`config.mk`:
```
export PLATFORM = ihp-sg13g2
export DESIGN_NAME = tlk2711_dma_arb
export DESIGN_NICKNAME = d
export VERILOG_FILES = /design/src/rtl/tlk2711_dma_arb.sv
export SDC_FILE = /design/constraint.sdc
export NUM_CORES = 1
export LEC_CHECK = 0
export BUFFER_PORTS_ARGS = -buffer_cell sg13g2_buf_2
export CAP_MARGIN = 10
export CORE_AREA = 22 22 243 246
export CTS_BUF_LIST = sg13g2_buf_8
export CTS_CLUSTER_SIZE = 8
export DETAILED_ROUTE_END_ITERATION = 7
export DIE_AREA = 0 0 265 268
export HOLD_SLACK_MARGIN = 0.03
export PLACE_DENSITY_LB_ADDON = 0.12
export SETUP_SLACK_MARGIN = 0.2
export SYNTH_ARGS = -nofsm -noshare
export SYNTH_HDL_FRONTEND = slang
export SYNTH_SLANG_ARGS = --single-unit
```
`constraint.sdc`:
```
create_clock -name clk -period 8.5 [get_ports clk]
set_clock_uncertainty 0.15 [all_clocks]
set_input_delay 0.85 -clock clk [delete_from_list [all_inputs] [get_ports clk]]
set_output_delay 0.85 -clock clk [all_outputs]
set_load 0.05 [all_outputs]
```
`src/rtl/tlk2711_dma_arb.sv`:
```
// Round-robin sharing of one tlk2711_dma engine between N_CH link channels.
// Read and write paths arbitrate independently; each grant covers one command plus its full data transfer.
module tlk2711_dma_arb #(
  parameter int N_CH        = 2,
  parameter int ADDR_WIDTH  = 48,
  parameter int DLEN_WIDTH  = 16,
  parameter int RDATA_WIDTH = 64,
  parameter int WDATA_WIDTH = 64,
  parameter int WBYTE_WIDTH = 8
) (
  input  logic                                 clk,
  input  logic                                 rst,
  input  logic                                 i_soft_rst,
  input  logic [N_CH-1:0]                      i_ch_en,
  input  logic [N_CH-1:0]                      i_ch_rd_cmd_req,
  input  logic [N_CH*(DLEN_WIDTH+ADDR_WIDTH)-1:0] i_ch_rd_cmd_data,
  output logic [N_CH-1:0]                      o_ch_rd_cmd_ack,
  output logic                                 o_rd_cmd_req,
  output logic [DLEN_WIDTH+ADDR_WIDTH-1:0]     o_rd_cmd_data,
  input  logic                                 i_rd_cmd_ack,
  input  logic                                 i_dma_rd_valid,
  input  logic                                 i_dma_rd_last,
  input  logic [RDATA_WIDTH-1:0]               i_dma_rd_data,
  output logic                                 o_dma_rd_ready,
  output logic [N_CH-1:0]                      o_ch_rd_valid,
  output logic [N_CH-1:0]                      o_ch_rd_last,
  output logic [RDATA_WIDTH-1:0]               o_ch_rd_data,
  input  logic [N_CH-1:0]                      i_ch_rd_ready,
  input  logic [N_CH-1:0]                      i_ch_wr_cmd_req,
  input  logic [N_CH*(DLEN_WIDTH+ADDR_WIDTH)-1:0] i_ch_wr_cmd_data,
  output logic [N_CH-1:0]                      o_ch_wr_cmd_ack,
  output logic                                 o_wr_cmd_req,
  output logic [DLEN_WIDTH+ADDR_WIDTH-1:0]     o_wr_cmd_data,
  input  logic                                 i_wr_cmd_ack,
  input  logic [N_CH-1:0]                      i_ch_wr_valid,
  input  logic [N_CH*WBYTE_WIDTH-1:0]          i_ch_wr_keep,
  input  logic [N_CH*WDATA_WIDTH-1:0]          i_ch_wr_data,
  output logic [N_CH-1:0]                      o_ch_wr_ready,
  output logic                                 o_dma_wr_valid,
  output logic [WBYTE_WIDTH-1:0]               o_dma_wr_keep,
  output logic [WDATA_WIDTH-1:0]               o_dma_wr_data,
  input  logic                                 i_dma_wr_ready,
  input  logic                                 i_wr_finish,
  output logic [N_CH-1:0]                      o_ch_wr_finish,
  output logic [N_CH-1:0]                      o_rd_grant,
  output logic [N_CH-1:0]                      o_wr_grant
);
  localparam int CMD_W = DLEN_WIDTH + ADDR_WIDTH;
  localparam int IW    = (N_CH > 1) ? $clog2(N_CH) : 1;

  typedef enum logic [1:0] {ST_IDLE = 2'd0, ST_CMD = 2'd1, ST_DATA = 2'd2} state_t;

  function automatic logic [IW:0] rr_pick(input logic [N_CH-1:0] elig, input logic [IW-1:0] ptr);
    logic          found;
    logic [IW-1:0] sel;
    logic [IW-1:0] idx;
    found = 1'b0;
    sel   = '0;
    for (int k = 0; k < N_CH; k++) begin
      idx = IW'((int'(ptr) + k) % N_CH);
      if (!found && elig[idx]) begin
        found = 1'b1;
        sel   = idx;
      end
    end
    return {found, sel};
  endfunction

  function automatic logic [IW-1:0] rr_next(input logic [IW-1:0] g);
    return (int'(g) == N_CH - 1) ? '0 : g + 1'b1;
  endfunction

  state_t rd_state, rd_next, wr_state, wr_next;
  logic [IW-1:0] rd_ptr, rd_g, rd_sel, wr_ptr, wr_g, wr_sel;
  logic          rd_any, wr_any;
  logic [N_CH-1:0] rd_elig, wr_elig, rd_oh, wr_oh;
  logic [CMD_W-1:0] rd_cmd_sel, wr_cmd_sel;
  logic [WBYTE_WIDTH-1:0] wr_keep_sel;
  logic [WDATA_WIDTH-1:0] wr_data_sel;
  logic rd_end, wr_end;
  logic soft_pend, rd_soft_done, wr_soft_done, rd_apply, wr_apply;

  // A pending soft reset takes the IDLE slot of each FSM, so no grant can precede it.
  assign rd_apply = soft_pend & ~rd_soft_done & (rd_state == ST_IDLE);
  assign wr_apply = soft_pend & ~wr_soft_done & (wr_state == ST_IDLE);
  assign rd_elig  = rd_apply ? '0 : (i_ch_rd_cmd_req & i_ch_en);
  assign wr_elig  = wr_apply ? '0 : (i_ch_wr_cmd_req & i_ch_en);
  assign {rd_any, rd_sel} = rr_pick(rd_elig, rd_ptr);
  assign {wr_any, wr_sel} = rr_pick(wr_elig, wr_ptr);
  assign rd_oh  = N_CH'(1) << rd_g;
  assign wr_oh  = N_CH'(1) << wr_g;
  assign rd_end = i_dma_rd_valid & i_ch_rd_ready[rd_g] & i_dma_rd_last;
  assign wr_end = i_wr_finish;

  always_comb begin
    rd_cmd_sel  = '0;
    wr_cmd_sel  = '0;
    wr_keep_sel = '0;
    wr_data_sel = '0;
    for (int i = 0; i < N_CH; i++) begin
      if (rd_sel == IW'(i)) rd_cmd_sel = i_ch_rd_cmd_data[i*CMD_W +: CMD_W];
      if (wr_sel == IW'(i)) wr_cmd_sel = i_ch_wr_cmd_data[i*CMD_W +: CMD_W];
      if (wr_g == IW'(i)) begin
        wr_keep_sel = i_ch_wr_keep[i*WBYTE_WIDTH +: WBYTE_WIDTH];
        wr_data_sel = i_ch_wr_data[i*WDATA_WIDTH +: WDATA_WIDTH];
      end
    end
  end

  always_ff @(posedge clk or posedge rst) begin
    if (rst) begin
      rd_state      <= ST_IDLE;
      wr_state      <= ST_IDLE;
      rd_ptr        <= '0;
      wr_ptr        <= '0;
      rd_g          <= '0;
      wr_g          <= '0;
      o_rd_cmd_data <= '0;
      o_wr_cmd_data <= '0;
    end else begin
      rd_state <= rd_next;
      wr_state <= wr_next;
      if (rd_state == ST_IDLE && rd_any) begin
        rd_g          <= rd_sel;
        o_rd_cmd_data <= rd_cmd_sel;
      end
      if (wr_state == ST_IDLE && wr_any) begin
        wr_g          <= wr_sel;
        o_wr_cmd_data <= wr_cmd_sel;
      end
      if (rd_apply) rd_ptr <= '0;
      else if (rd_state == ST_DATA && rd_end) rd_ptr <= rr_next(rd_g);
      if (wr_apply) wr_ptr <= '0;
      else if (wr_state == ST_DATA && wr_end) wr_ptr <= rr_next(wr_g);
    end
  end

  always_ff @(posedge clk or posedge rst) begin
    if (rst) begin
      soft_pend    <= 1'b0;
      rd_soft_done <= 1'b0;
      wr_soft_done <= 1'b0;
    end else if (i_soft_rst) begin
      soft_pend    <= 1'b1;
      rd_soft_done <= 1'b0;
      wr_soft_done <= 1'b0;
    end else if (soft_pend) begin
      if ((rd_soft_done | rd_apply) && (wr_soft_done | wr_apply)) begin
        soft_pend    <= 1'b0;
        rd_soft_done <= 1'b0;
        wr_soft_done <= 1'b0;
      end else begin
        if (rd_apply) rd_soft_done <= 1'b1;
        if (wr_apply) wr_soft_done <= 1'b1;
      end
    end
  end

  always_comb begin
    rd_next = rd_state;
    wr_next = wr_state;
    case (rd_state)
      ST_IDLE: if (rd_any) rd_next = ST_CMD;
      ST_CMD:  if (i_rd_cmd_ack) rd_next = ST_DATA;
      ST_DATA: if (rd_end) rd_next = ST_IDLE;
      default: rd_next = ST_IDLE;
    endcase
    case (wr_state)
      ST_IDLE: if (wr_any) wr_next = ST_CMD;
      ST_CMD:  if (i_wr_cmd_ack) wr_next = ST_DATA;
      ST_DATA: if (wr_end) wr_next = ST_IDLE;
      default: wr_next = ST_IDLE;
    endcase
  end

  // Channel-facing outputs are masked by i_ch_en; DMA-facing ones are not, so a transfer always completes.
  always_comb begin
    o_rd_cmd_req    = 1'b0;
    o_rd_grant      = '0;
    o_ch_rd_cmd_ack = '0;
    o_ch_rd_valid   = '0;
    o_ch_rd_last    = '0;
    o_ch_rd_data    = '0;
    o_dma_rd_ready  = 1'b0;
    case (rd_state)
      ST_CMD: begin
        o_rd_cmd_req = 1'b1;
        o_rd_grant   = rd_oh;
        if (i_rd_cmd_ack) o_ch_rd_cmd_ack = rd_oh & i_ch_en;
      end
      ST_DATA: begin
        o_rd_grant     = rd_oh;
        o_ch_rd_valid  = {N_CH{i_dma_rd_valid}} & rd_oh & i_ch_en;
        o_ch_rd_last   = {N_CH{i_dma_rd_last}} & rd_oh & i_ch_en;
        o_ch_rd_data   = i_dma_rd_data;
        o_dma_rd_ready = i_ch_rd_ready[rd_g];
      end
      default: ;
    endcase
  end

  always_comb begin
    o_wr_cmd_req    = 1'b0;
    o_wr_grant      = '0;
    o_ch_wr_cmd_ack = '0;
    o_ch_wr_ready   = '0;
    o_ch_wr_finish  = '0;
    o_dma_wr_valid  = 1'b0;
    o_dma_wr_keep   = '0;
    o_dma_wr_data   = '0;
    case (wr_state)
      ST_CMD: begin
        o_wr_cmd_req = 1'b1;
        o_wr_grant   = wr_oh;
        if (i_wr_cmd_ack) o_ch_wr_cmd_ack = wr_oh & i_ch_en;
      end
      ST_DATA: begin
        o_wr_grant     = wr_oh;
        o_dma_wr_valid = i_ch_wr_valid[wr_g];
        o_dma_wr_keep  = wr_keep_sel;
        o_dma_wr_data  = wr_data_sel;
        o_ch_wr_ready  = {N_CH{i_dma_wr_ready}} & wr_oh & i_ch_en;
        if (i_wr_finish) o_ch_wr_finish = wr_oh & i_ch_en;
      end
      default: ;
    endcase
  end
endmodule

```
**Yosys cells after proc, flatten, opt, wreduce, memory -nomap -nowiden**

Cells that the tools add are included.

- Input bits: 483
- Logic and storage cells: 144
- Output and inout port bits: 284
- Register bits: 139

- Add/sub/neg operators: 4
- Bitwise gates (word level): 20
- Shifts and indexed selects: 2
- Equality and inequality tests: 10
- Reductions and logical operators: 22
- Magnitude comparators: 6
- Mux-type cells: 69

Operator list:

| cell | number |
|---|---|
| 64-bit 2-to-1 mux | 5 |
| 1-bit 2-to-1 mux | 41 |
| 2-bit 2-to-1 mux | 19 |
| 2-bit AND | 10 |
| 8-bit 2-to-1 mux | 2 |
| 1-bit by 2-bit < comparator with 1-bit output, second input constant | 6 |
| 2-bit inequality test, second input constant | 6 |
| 2-bit one-hot mux with 3 select lines | 2 |
| 1-bit logical AND | 7 |
| 1-bit AND | 6 |
| 3-bit AND reduction | 2 |
| 2-bit nonzero test | 3 |
| 3-bit nonzero test | 2 |
| 1-bit adder, second input constant | 4 |
| 2-bit by 1-bit equality test with 1-bit output, second input constant | 2 |
| 2-bit equality test, second input constant | 2 |
| 2-bit zero test | 2 |
| 2-bit AND reduction | 2 |
| 2-bit OR reduction | 2 |
| 1-bit by 1-bit << shifter with 2-bit output, first input constant | 2 |
| 1-bit zero test | 2 |
| 1-bit NOT | 2 |
| 1-bit bitwise OR | 2 |

**Logic depth before layout (Yosys ltp)**

Gate-level depths: netlist of the first run.

- Word-level depth: 12
- Depth in mapped cells: 8
- Gate-level depth less buffers: 4

**Least setup slack after synthesis of the first run**

Ideal clock, no wire load.

- Path kind: input -> output
- Start: input port i_ch_en[1]
- End: output port o_ch_wr_cmd_ack[1]
- Buffers on the path: 1
- Required time: 7.500 ns
- Arrival time: 1.463 ns
- Setup slack: 6.037 ns
- Stages: 3
- Path through: buf_4 inv_1 nor3_1

- Word-level cells in the longest chain between the ends: 3

Ends and longest elaborated chain:

| item | line | text |
|---|---|---|
| from (decl) | 14 | `input logic [N_CH-1:0] i_ch_en,` |
| 2-bit AND | 215 | `if (i_wr_cmd_ack) o_ch_wr_cmd_ack = wr_oh & i_ch_en;` |
| 2-bit 2-to-1 mux | 215 |  |
| 2-bit 2-to-1 mux | 211 | `case (wr_state)` |
| to (decl) | 31 | `output logic [N_CH-1:0] o_ch_wr_cmd_ack,` |

Every way passes these cells.

**Worst setup path after layout of the first run**

- Start: register rd_state[1]
- End: output port o_ch_rd_data[19]

- Word-level cells in the longest chain between the ends: 2

Ends and longest elaborated chain:

| item | line | text |
|---|---|---|
| from (decl) | 73 | `state_t rd_state, rd_next, wr_state, wr_next;` |
| from (signal assigned) | 121 | `rd_state <= rd_next;` |
| 2-bit equality test | 185 | `case (rd_state)` |
| 64-bit 2-to-1 mux | 185 |  |
| to (decl) | 27 | `output logic [RDATA_WIDTH-1:0] o_ch_rd_data,` |

Every way passes these cells.

==> flow_metrics.env, run 1 <==
export IMPL_power_density_nw_per_um2=171
export IMPL_drt_wirelength_per_cell_um=36.1
export IMPL_ys_seq_elements=139
export IMPL_die_area_um2=71000
export IMPL_synth_cells=969
export IMPL_hp_class="reg -> reg"
export IMPL_dp_cells=1780
export IMPL_nFillCells=3078
export IMPL_row_count=59
export IMPL_cpPeakStageDelay_ps=240
export IMPL_finalHoldViolCount=0
export IMPL_violations="fanout limit"
export IMPL_finalCriticalPeriod_ps=2900
export IMPL_cp_slowest_cell="nor2b_1"
export IMPL_die_y_um=268
export IMPL_fmax_mhz=345
export IMPL_fanout_violations=1
export IMPL_path_max_fanout=8
export IMPL_clk_pin_slew_worst_paths_ps=30
export IMPL_core_um2=49200
export IMPL_drc=0
export IMPL_finalMaxSlewViolations=0
export IMPL_diodes=0
export IMPL_path_common_cell="buf_1"
export IMPL_final_setup_viol_count=0
export IMPL_drv_cap=0
export IMPL_antenna_found_initial=0
export IMPL_netlist_area_um2=15600
export IMPL_hold_buffers=0
export IMPL_drive_gt1_share_pct=44.7
export IMPL_io_pins=767
export IMPL_port_buffers=766
export IMPL_ctsResizeCount=0
export IMPL_vias_per_cell=5.39
export IMPL_nNetsFinal=2314
export IMPL_wl_mm=66.5
export IMPL_synth_area_leader_cell="dfrbpq_1"
export IMPL_place_hpwl_mm=58.8
export IMPL_worstMarginPinSlew_ps=403
export IMPL_critPathTopFamily="buffers and inverters"
export IMPL_fin_hold_ws_ps=144
export IMPL_grt_overflow=0
export IMPL_drt_iter0_markers=513
export IMPL_arrival_ps=1900
export IMPL_tritoncts="built"
export IMPL_ant_nets=0
export IMPL_vias=9909
export IMPL_place_congestion=0.733
export IMPL_first_pass_iters=4
export IMPL_worst_slack_ps=5600
export IMPL_taps=0
export IMPL_syn_to_final_growth_pct=50.9
export IMPL_die_w_um=265
export IMPL_status="complete, but fails checks"
export IMPL_ys_seq_area_share_pct=43.7
export IMPL_layout_commonest_cell="buf_2"
export IMPL_required_ps=7500
export IMPL_crit_buf_inv=6
export IMPL_post_route_period_util_pct=34.1
export IMPL_avgSynthCellArea_um2=16.1
export IMPL_start_kind="flop"
export IMPL_grt_pass1_vias=10400
export IMPL_cts_buffers=49
export IMPL_cts_sinks=139
export IMPL_cp_end_kind="primary output"
export IMPL_grt_usage_pct=11.7
export IMPL_synth_fp_nets=1452
export IMPL_ys_warn_count=1
export IMPL_p_leak_nw=1760
export IMPL_grt_max_degree=17
export IMPL_grt_setup_unrepaired="no"
export IMPL_htreeDepth=5
export IMPL_cts_root_buf="buf_8"
export IMPL_final_cell_mix="766 x buf_2, 154 x nand2_1, 144 x a21oi_1"
export IMPL_yosysTopAreaCellShare_pct=43.7
export IMPL_grt_pass1_wl_mm=89.0
export IMPL_postCtsSetupBuffers=0
export IMPL_clock_latency_ps=310
export IMPL_ir_drop_v=0.00372
export IMPL_netlist_top_cells_area="dfrbpq_1 44%, mux2_1 15%, a21oi_1 8.4%"
export IMPL_relSlewSlack_pct=83.9
export IMPL_dpl_worst_slack_ps=5490
export IMPL_start_util_pct=31.6
export IMPL_ys_flop_type="dfrbpq_1"
export IMPL_clock_path_buffers=3
export IMPL_crit_type="reg -> out"
export IMPL_ys_types=27
export IMPL_fin_setup_tns_ps=0
export IMPL_total_power_w=0.00401
export IMPL_finalNonFillerCells=1840
export IMPL_crit_chain="nor2b_1 > buf_1 > buf_1 > buf_1 > buf_1 > buf_1 > and2_1 > buf_2"
==> worst min-delay path: stages, from the launching register on <==
cell	delay [ps]
dfrbpq_1	180
inv_1	30
a22oi_1	50
==> path summary, 6_finish.rpt <==
path / start / end / slack (ps) / depth (start not counted)
worst max-delay path: rd_state[1]$_DFFE_PP0P_ / o_ch_rd_data[19] / 5600 / 8
worst min-delay path: o_wr_cmd_data[10]$_DFFE_PP0P_ / o_wr_cmd_data[10]$_DFFE_PP0P_ / 140 / 2
worst max register to register: soft_pend$_DFF_PP0_ / o_rd_cmd_data[60]$_DFFE_PP0P_ / 6240 / 8
worst min register to register: o_wr_cmd_data[10]$_DFFE_PP0P_ / o_wr_cmd_data[10]$_DFFE_PP0P_ / 140 / 2
max in group asynchronous: rst / o_wr_cmd_data[3]$_DFFE_PP0P_ / 6440 / 6
min in group asynchronous: rst / o_rd_cmd_data[23]$_DFFE_PP0P_ / 790 / 2
==> per-layer routing <==
layer   share of wire [%]  wire length [um]  global-route usage, %  vias to the layer above
Metal4                3.4              2280                  0.692                        8
Metal3                 48             32100                   20.0                      194
Metal5               0.55               363                  0.235                        -
Metal2                 48             31700                   26.4                     4612
Metal1                  -                 -                      -                     5095
==> metrics by stage <==
| stage | util (%) | cell area, um2 |
|---|---|---|
| after floorplan | - | 15600 |
| after detailed placement | 45.3 | 22300 |
| final | 47.7 | 23500 |
| after global placement | 45.3 | 22300 |
| after global routing | 47.7 | 23500 |
| after CTS | 47.7 | 23500 |
==> synthesized netlist by cell type (2+ instances only) <==
| cell | count |
|---|---|
| a21oi_1 | 144 |
| a221oi_1 | 2 |
| a22oi_1 | 66 |
| and2_1 | 67 |
| and3_1 | 3 |
| and4_1 | 2 |
| buf_1 | 33 |
| buf_16 | 7 |
| buf_2 | 22 |
| buf_4 | 11 |
| buf_8 | 11 |
| dfrbpq_1 | 139 |
| inv_1 | 74 |
| mux2_1 | 128 |
| mux2_2 | 5 |
| nand2_1 | 154 |
| nand2b_1 | 69 |
| nor2_1 | 10 |
| nor2b_1 | 7 |
| nor3_1 | 3 |
| o21ai_1 | 6 |
==> flip-flops by register name, indices dropped and copies added, names as in the netlist <==
| signal | count |
|---|---|
| o_rd_cmd_data | 64 |
| o_wr_cmd_data | 64 |
| rd_state | 2 |
| wr_state | 2 |
| rd_g | 1 |
| rd_ptr | 1 |
| rd_soft_done | 1 |
| soft_pend | 1 |
| wr_g | 1 |
| wr_ptr | 1 |
| wr_soft_done | 1 |
==> layout make-up <==
| cell class | instances | area, um2 | share of cell area (%) |
|---|---|---|---|
| Timing Repair Buffer | 895 | 7890 | 33.5 |
| Inverter | 74 | 403 | 1.71 |
| Sequential cell | 139 | 6810 | 29.0 |
| Clock buffer | 49 | 1160 | 4.92 |
| Multi-Input combinational cell | 672 | 7190 | 30.6 |
| Clock inverter | 11 | 59.9 | 0.255 |
==> power breakdown <==
part           switching (W)  internal [W]  total [W]
Combinational        0.00130      0.000642    0.00194
Clock               0.000223      0.000425   0.000649
Sequential          0.000111       0.00131    0.00142
==> cells by family (layout without fill, tap and decap cells) <==
group                  Yosys count  after routing  synth area share, %
AOI/OAI and AO/OA              218            218                 13.5
and+or+nand+nor                321            321                 17.1
muxes                          133            133                 15.5
buffers and inverters          158           1029                 10.1
DFF                            139            139                 43.7
Note: power is estimated with default switching activity, not from simulation.
==> run 2: changes to the inputs <==
--- a/config.mk
+++ b/config.mk
@@ -5,13 +5,14 @@
 export SDC_FILE = /design/constraint.sdc
 export NUM_CORES = 1
 export LEC_CHECK = 0
+export ABC_AREA = 1
 export BUFFER_PORTS_ARGS = -buffer_cell sg13g2_buf_2
 export CAP_MARGIN = 10
-export CORE_AREA = 22 22 243 246
+export CORE_AREA = 22 22 242 245
 export CTS_BUF_LIST = sg13g2_buf_8
 export CTS_CLUSTER_SIZE = 8
 export DETAILED_ROUTE_END_ITERATION = 7
-export DIE_AREA = 0 0 265 268
+export DIE_AREA = 0 0 264 267
 export HOLD_SLACK_MARGIN = 0.03
 export PLACE_DENSITY_LB_ADDON = 0.12
 export SETUP_SLACK_MARGIN = 0.2
==> constraint.sdc (replaced) <==
create_clock -name clk -period 2.5 [get_ports clk]
set_clock_uncertainty 0.15 [all_clocks]
set_input_delay 0.25 -clock clk [delete_from_list [all_inputs] [get_ports clk]]
set_output_delay 0.25 -clock clk [all_outputs]
set_load 0.05 [all_outputs]
==> flow_metrics.env, run 2 <==
export IMPL_ant_nets=0
export IMPL_grt_usage_pct=14.1
export IMPL_place_congestion=0.711
export IMPL_final_setup_viol_count=0
export IMPL_die_y_um=267
export IMPL_metal2_length_mm=34.9
export IMPL_wl_metal3_mm=40.9
export IMPL_port_buffers=766
export IMPL_relSlewSlack_pct=85.2
export IMPL_synth_cells=1408
export IMPL_first_pass_iters=4
export IMPL_fin_setup_tns_ps=0
export IMPL_crit_type="reg -> out"
export IMPL_largestRegisters="o_rd_cmd_data (64), o_wr_cmd_data (64)"
export IMPL_violations="fanout limit"
export IMPL_grt_overflow=0
export IMPL_path_common_cell="buf_1"
export IMPL_start_util_pct=39.4
export IMPL_drive_gt1_share_pct=42.0
export IMPL_ys_warn_count=1
export IMPL_clk_pin_slew_worst_paths_ps=30
export IMPL_avgSynthCellArea_um2=13.5
export IMPL_yosysTopAreaCellShare_pct=35.9
export IMPL_fanout_violations=1
export IMPL_finalCriticalPeriod_ps=2140
export IMPL_cp_end_kind="primary output"
export IMPL_ctsResizeCount=0
export IMPL_p_leak_nw=1500
export IMPL_io_pins=767
export IMPL_taps=0
export IMPL_ys_types=26
export IMPL_layout_commonest_cell="buf_2"
export IMPL_drv_cap=0
export IMPL_hp_class="in -> reg"
export IMPL_placed_area_um2=25200
export IMPL_arrival_ps=1740
export IMPL_cts_buffers=49
export IMPL_cp_slowest_cell="nor2_1"
export IMPL_htreeDepth=5
export IMPL_grt_setup_unrepaired="no"
export IMPL_vias_per_cell=5.54
export IMPL_synthMostInstantiatedCell="inv_1"
export IMPL_ys_top_cells_by_count="223 x inv_1, 191 x nand2_1, 139 x dfrbpq_1"
export IMPL_core_um2=48200
export IMPL_worstMarginPinSlew_ps=371
export IMPL_start_kind="flop"
export IMPL_ir_drop_v=0.00933
export IMPL_postCtsSetupBuffers=0
export IMPL_cts_root_buf="buf_8"
export IMPL_vias=12900
export IMPL_grt_pass1_vias=13600
export IMPL_clock_path_buffers=3
export IMPL_clock_latency_ps=300
export IMPL_fin_area_um2=26700
export IMPL_cts_sinks=139
export IMPL_synth_area_leader_cell="dfrbpq_1"
export IMPL_syn_to_final_growth_pct=40.9
export IMPL_drc=0
export IMPL_synth_fp_nets=1891
export IMPL_row_count=58
export IMPL_finalMaxSlewViolations=0
export IMPL_antenna_found_initial=1
export IMPL_nNetsFinal=2800
export IMPL_grt_max_degree=17
export IMPL_netlist_area_um2=19000
export IMPL_hold_buffers=16
export IMPL_path_max_fanout=7
export IMPL_die_area_um2=70500
export IMPL_crit_chain="inv_1 > nor2_1 > inv_1 > buf_1 > buf_1 > buf_1 > nor4_1 > buf_2"
export IMPL_finalHoldViolCount=0
export IMPL_fmax_mhz=468
export IMPL_cpPeakStageDelay_ps=200
export IMPL_drt_iter0_markers=732
export IMPL_ys_flop_type="dfrbpq_1"
export IMPL_drt_wirelength_per_cell_um=34.0
export IMPL_status="complete, but fails checks"
export IMPL_die_w_um=264
export IMPL_post_route_period_util_pct=85.6
export IMPL_power_density_nw_per_um2=557
export IMPL_place_hpwl_mm=69.8
export IMPL_netlist_top_cells_area="dfrbpq_1 36%, nand4_1 7.3%, nand2_1 7.3%"
export IMPL_required_ps=2100
export IMPL_route_metal4_wl_mm=2.45
export IMPL_wl_mm=79.2
export IMPL_grt_pass1_wl_mm=108
export IMPL_final_cell_mix="774 x buf_2, 233 x inv_1, 191 x nand2_1"
export IMPL_ys_seq_elements=139
export IMPL_tritoncts="built"
export IMPL_ys_seq_area_share_pct=35.9
## run 2: cell types whose count changed after synthesis, moves of 66 or more
cell / previous run / this run
nand4_1: 1 / 128
mux2_1: 128 / 0
and2_1: 67 / 1
nand3_1: 0 / 133
nand2_2: 0 / 80
o21ai_1: 6 / 81
a22oi_1: 66 / 0
inv_1: 74 / 223
## run 2: worst max-delay path: cells and delay by family (launching register included)
family | cells | cell delay (ps)
buffers and inverters | 6 | 880
flip-flops | 1 | 190
AND/OR/NAND/NOR | 2 | 370
## run 2: cell type report
class	instances	area [um2]
sequential	139	6810
multi-input combinational	916	8690
clock inverter	11	59.9
fill	2938	21500
inverter	228	1270
clock buffer	49	1160
antenna	1	5.44
timing repair buffer	983	8730
## run 2: report_power, final
group	internal, W	switching (W)
sequential	0.00452	0.000443
combinational	0.00220	0.00553
clock	0.00145	0.000758
total	0.00817	0.00673
## run 2: layer usage
metal | vias up | part of all wire (%) | track usage, %
Metal1 | 6448 | - | -
Metal2 | 6099 | 44 | 29.0
Metal3 | 328 | 52 | 26.4
Metal4 | 22 | 3.1 | 0.565
Metal5 | - | 1.1 | 0.544
## run 2: cell families after synthesis
logic type,share of synthesized area [%]
flops,35.9
buf+inv,18.3
compound gates,7.90
simple gates,37.9
## run 2: worst paths after layout
check / start / endpoint / slack (ps) / depth (start not counted)
worst max-delay path: rd_state[1]$_DFFE_PP0P_ / o_ch_rd_last[0] / 360 / 8
worst min-delay path: i_ch_rd_cmd_data[12] / o_rd_cmd_data[12]$_DFFE_PP0P_ / 50 / 4
worst max register to register: wr_state[1]$_DFFE_PP0P_ / o_wr_cmd_data[20]$_DFFE_PP0P_ / 710 / 9
worst min register to register: o_rd_cmd_data[35]$_DFFE_PP0P_ / o_rd_cmd_data[35]$_DFFE_PP0P_ / 140 / 2
max in group asynchronous: rst / o_wr_cmd_data[27]$_DFFE_PP0P_ / 1350 / 5
min in group asynchronous: rst / rd_ptr$_DFFE_PP0P_ / 200 / 3
## run 2: per-stage QoR
step / power (W) / utilization (%) / hold slack [ps] / setup slack (ps) / instances
after global routing: 0.0156 / 55.5 / 35.1 / 247 / 2327
after floorplan: 0.0107 / - / 132 / 680 / 1408
after global placement: 0.0126 / 52.3 / 131 / 660 / 2249
after detailed placement: 0.0126 / 52.3 / 133 / 585 / 2249
after CTS: 0.0149 / 55.4 / 30.2 / 349 / 2325
final: 0.0149 / 55.5 / 47.3 / 361 / 2327
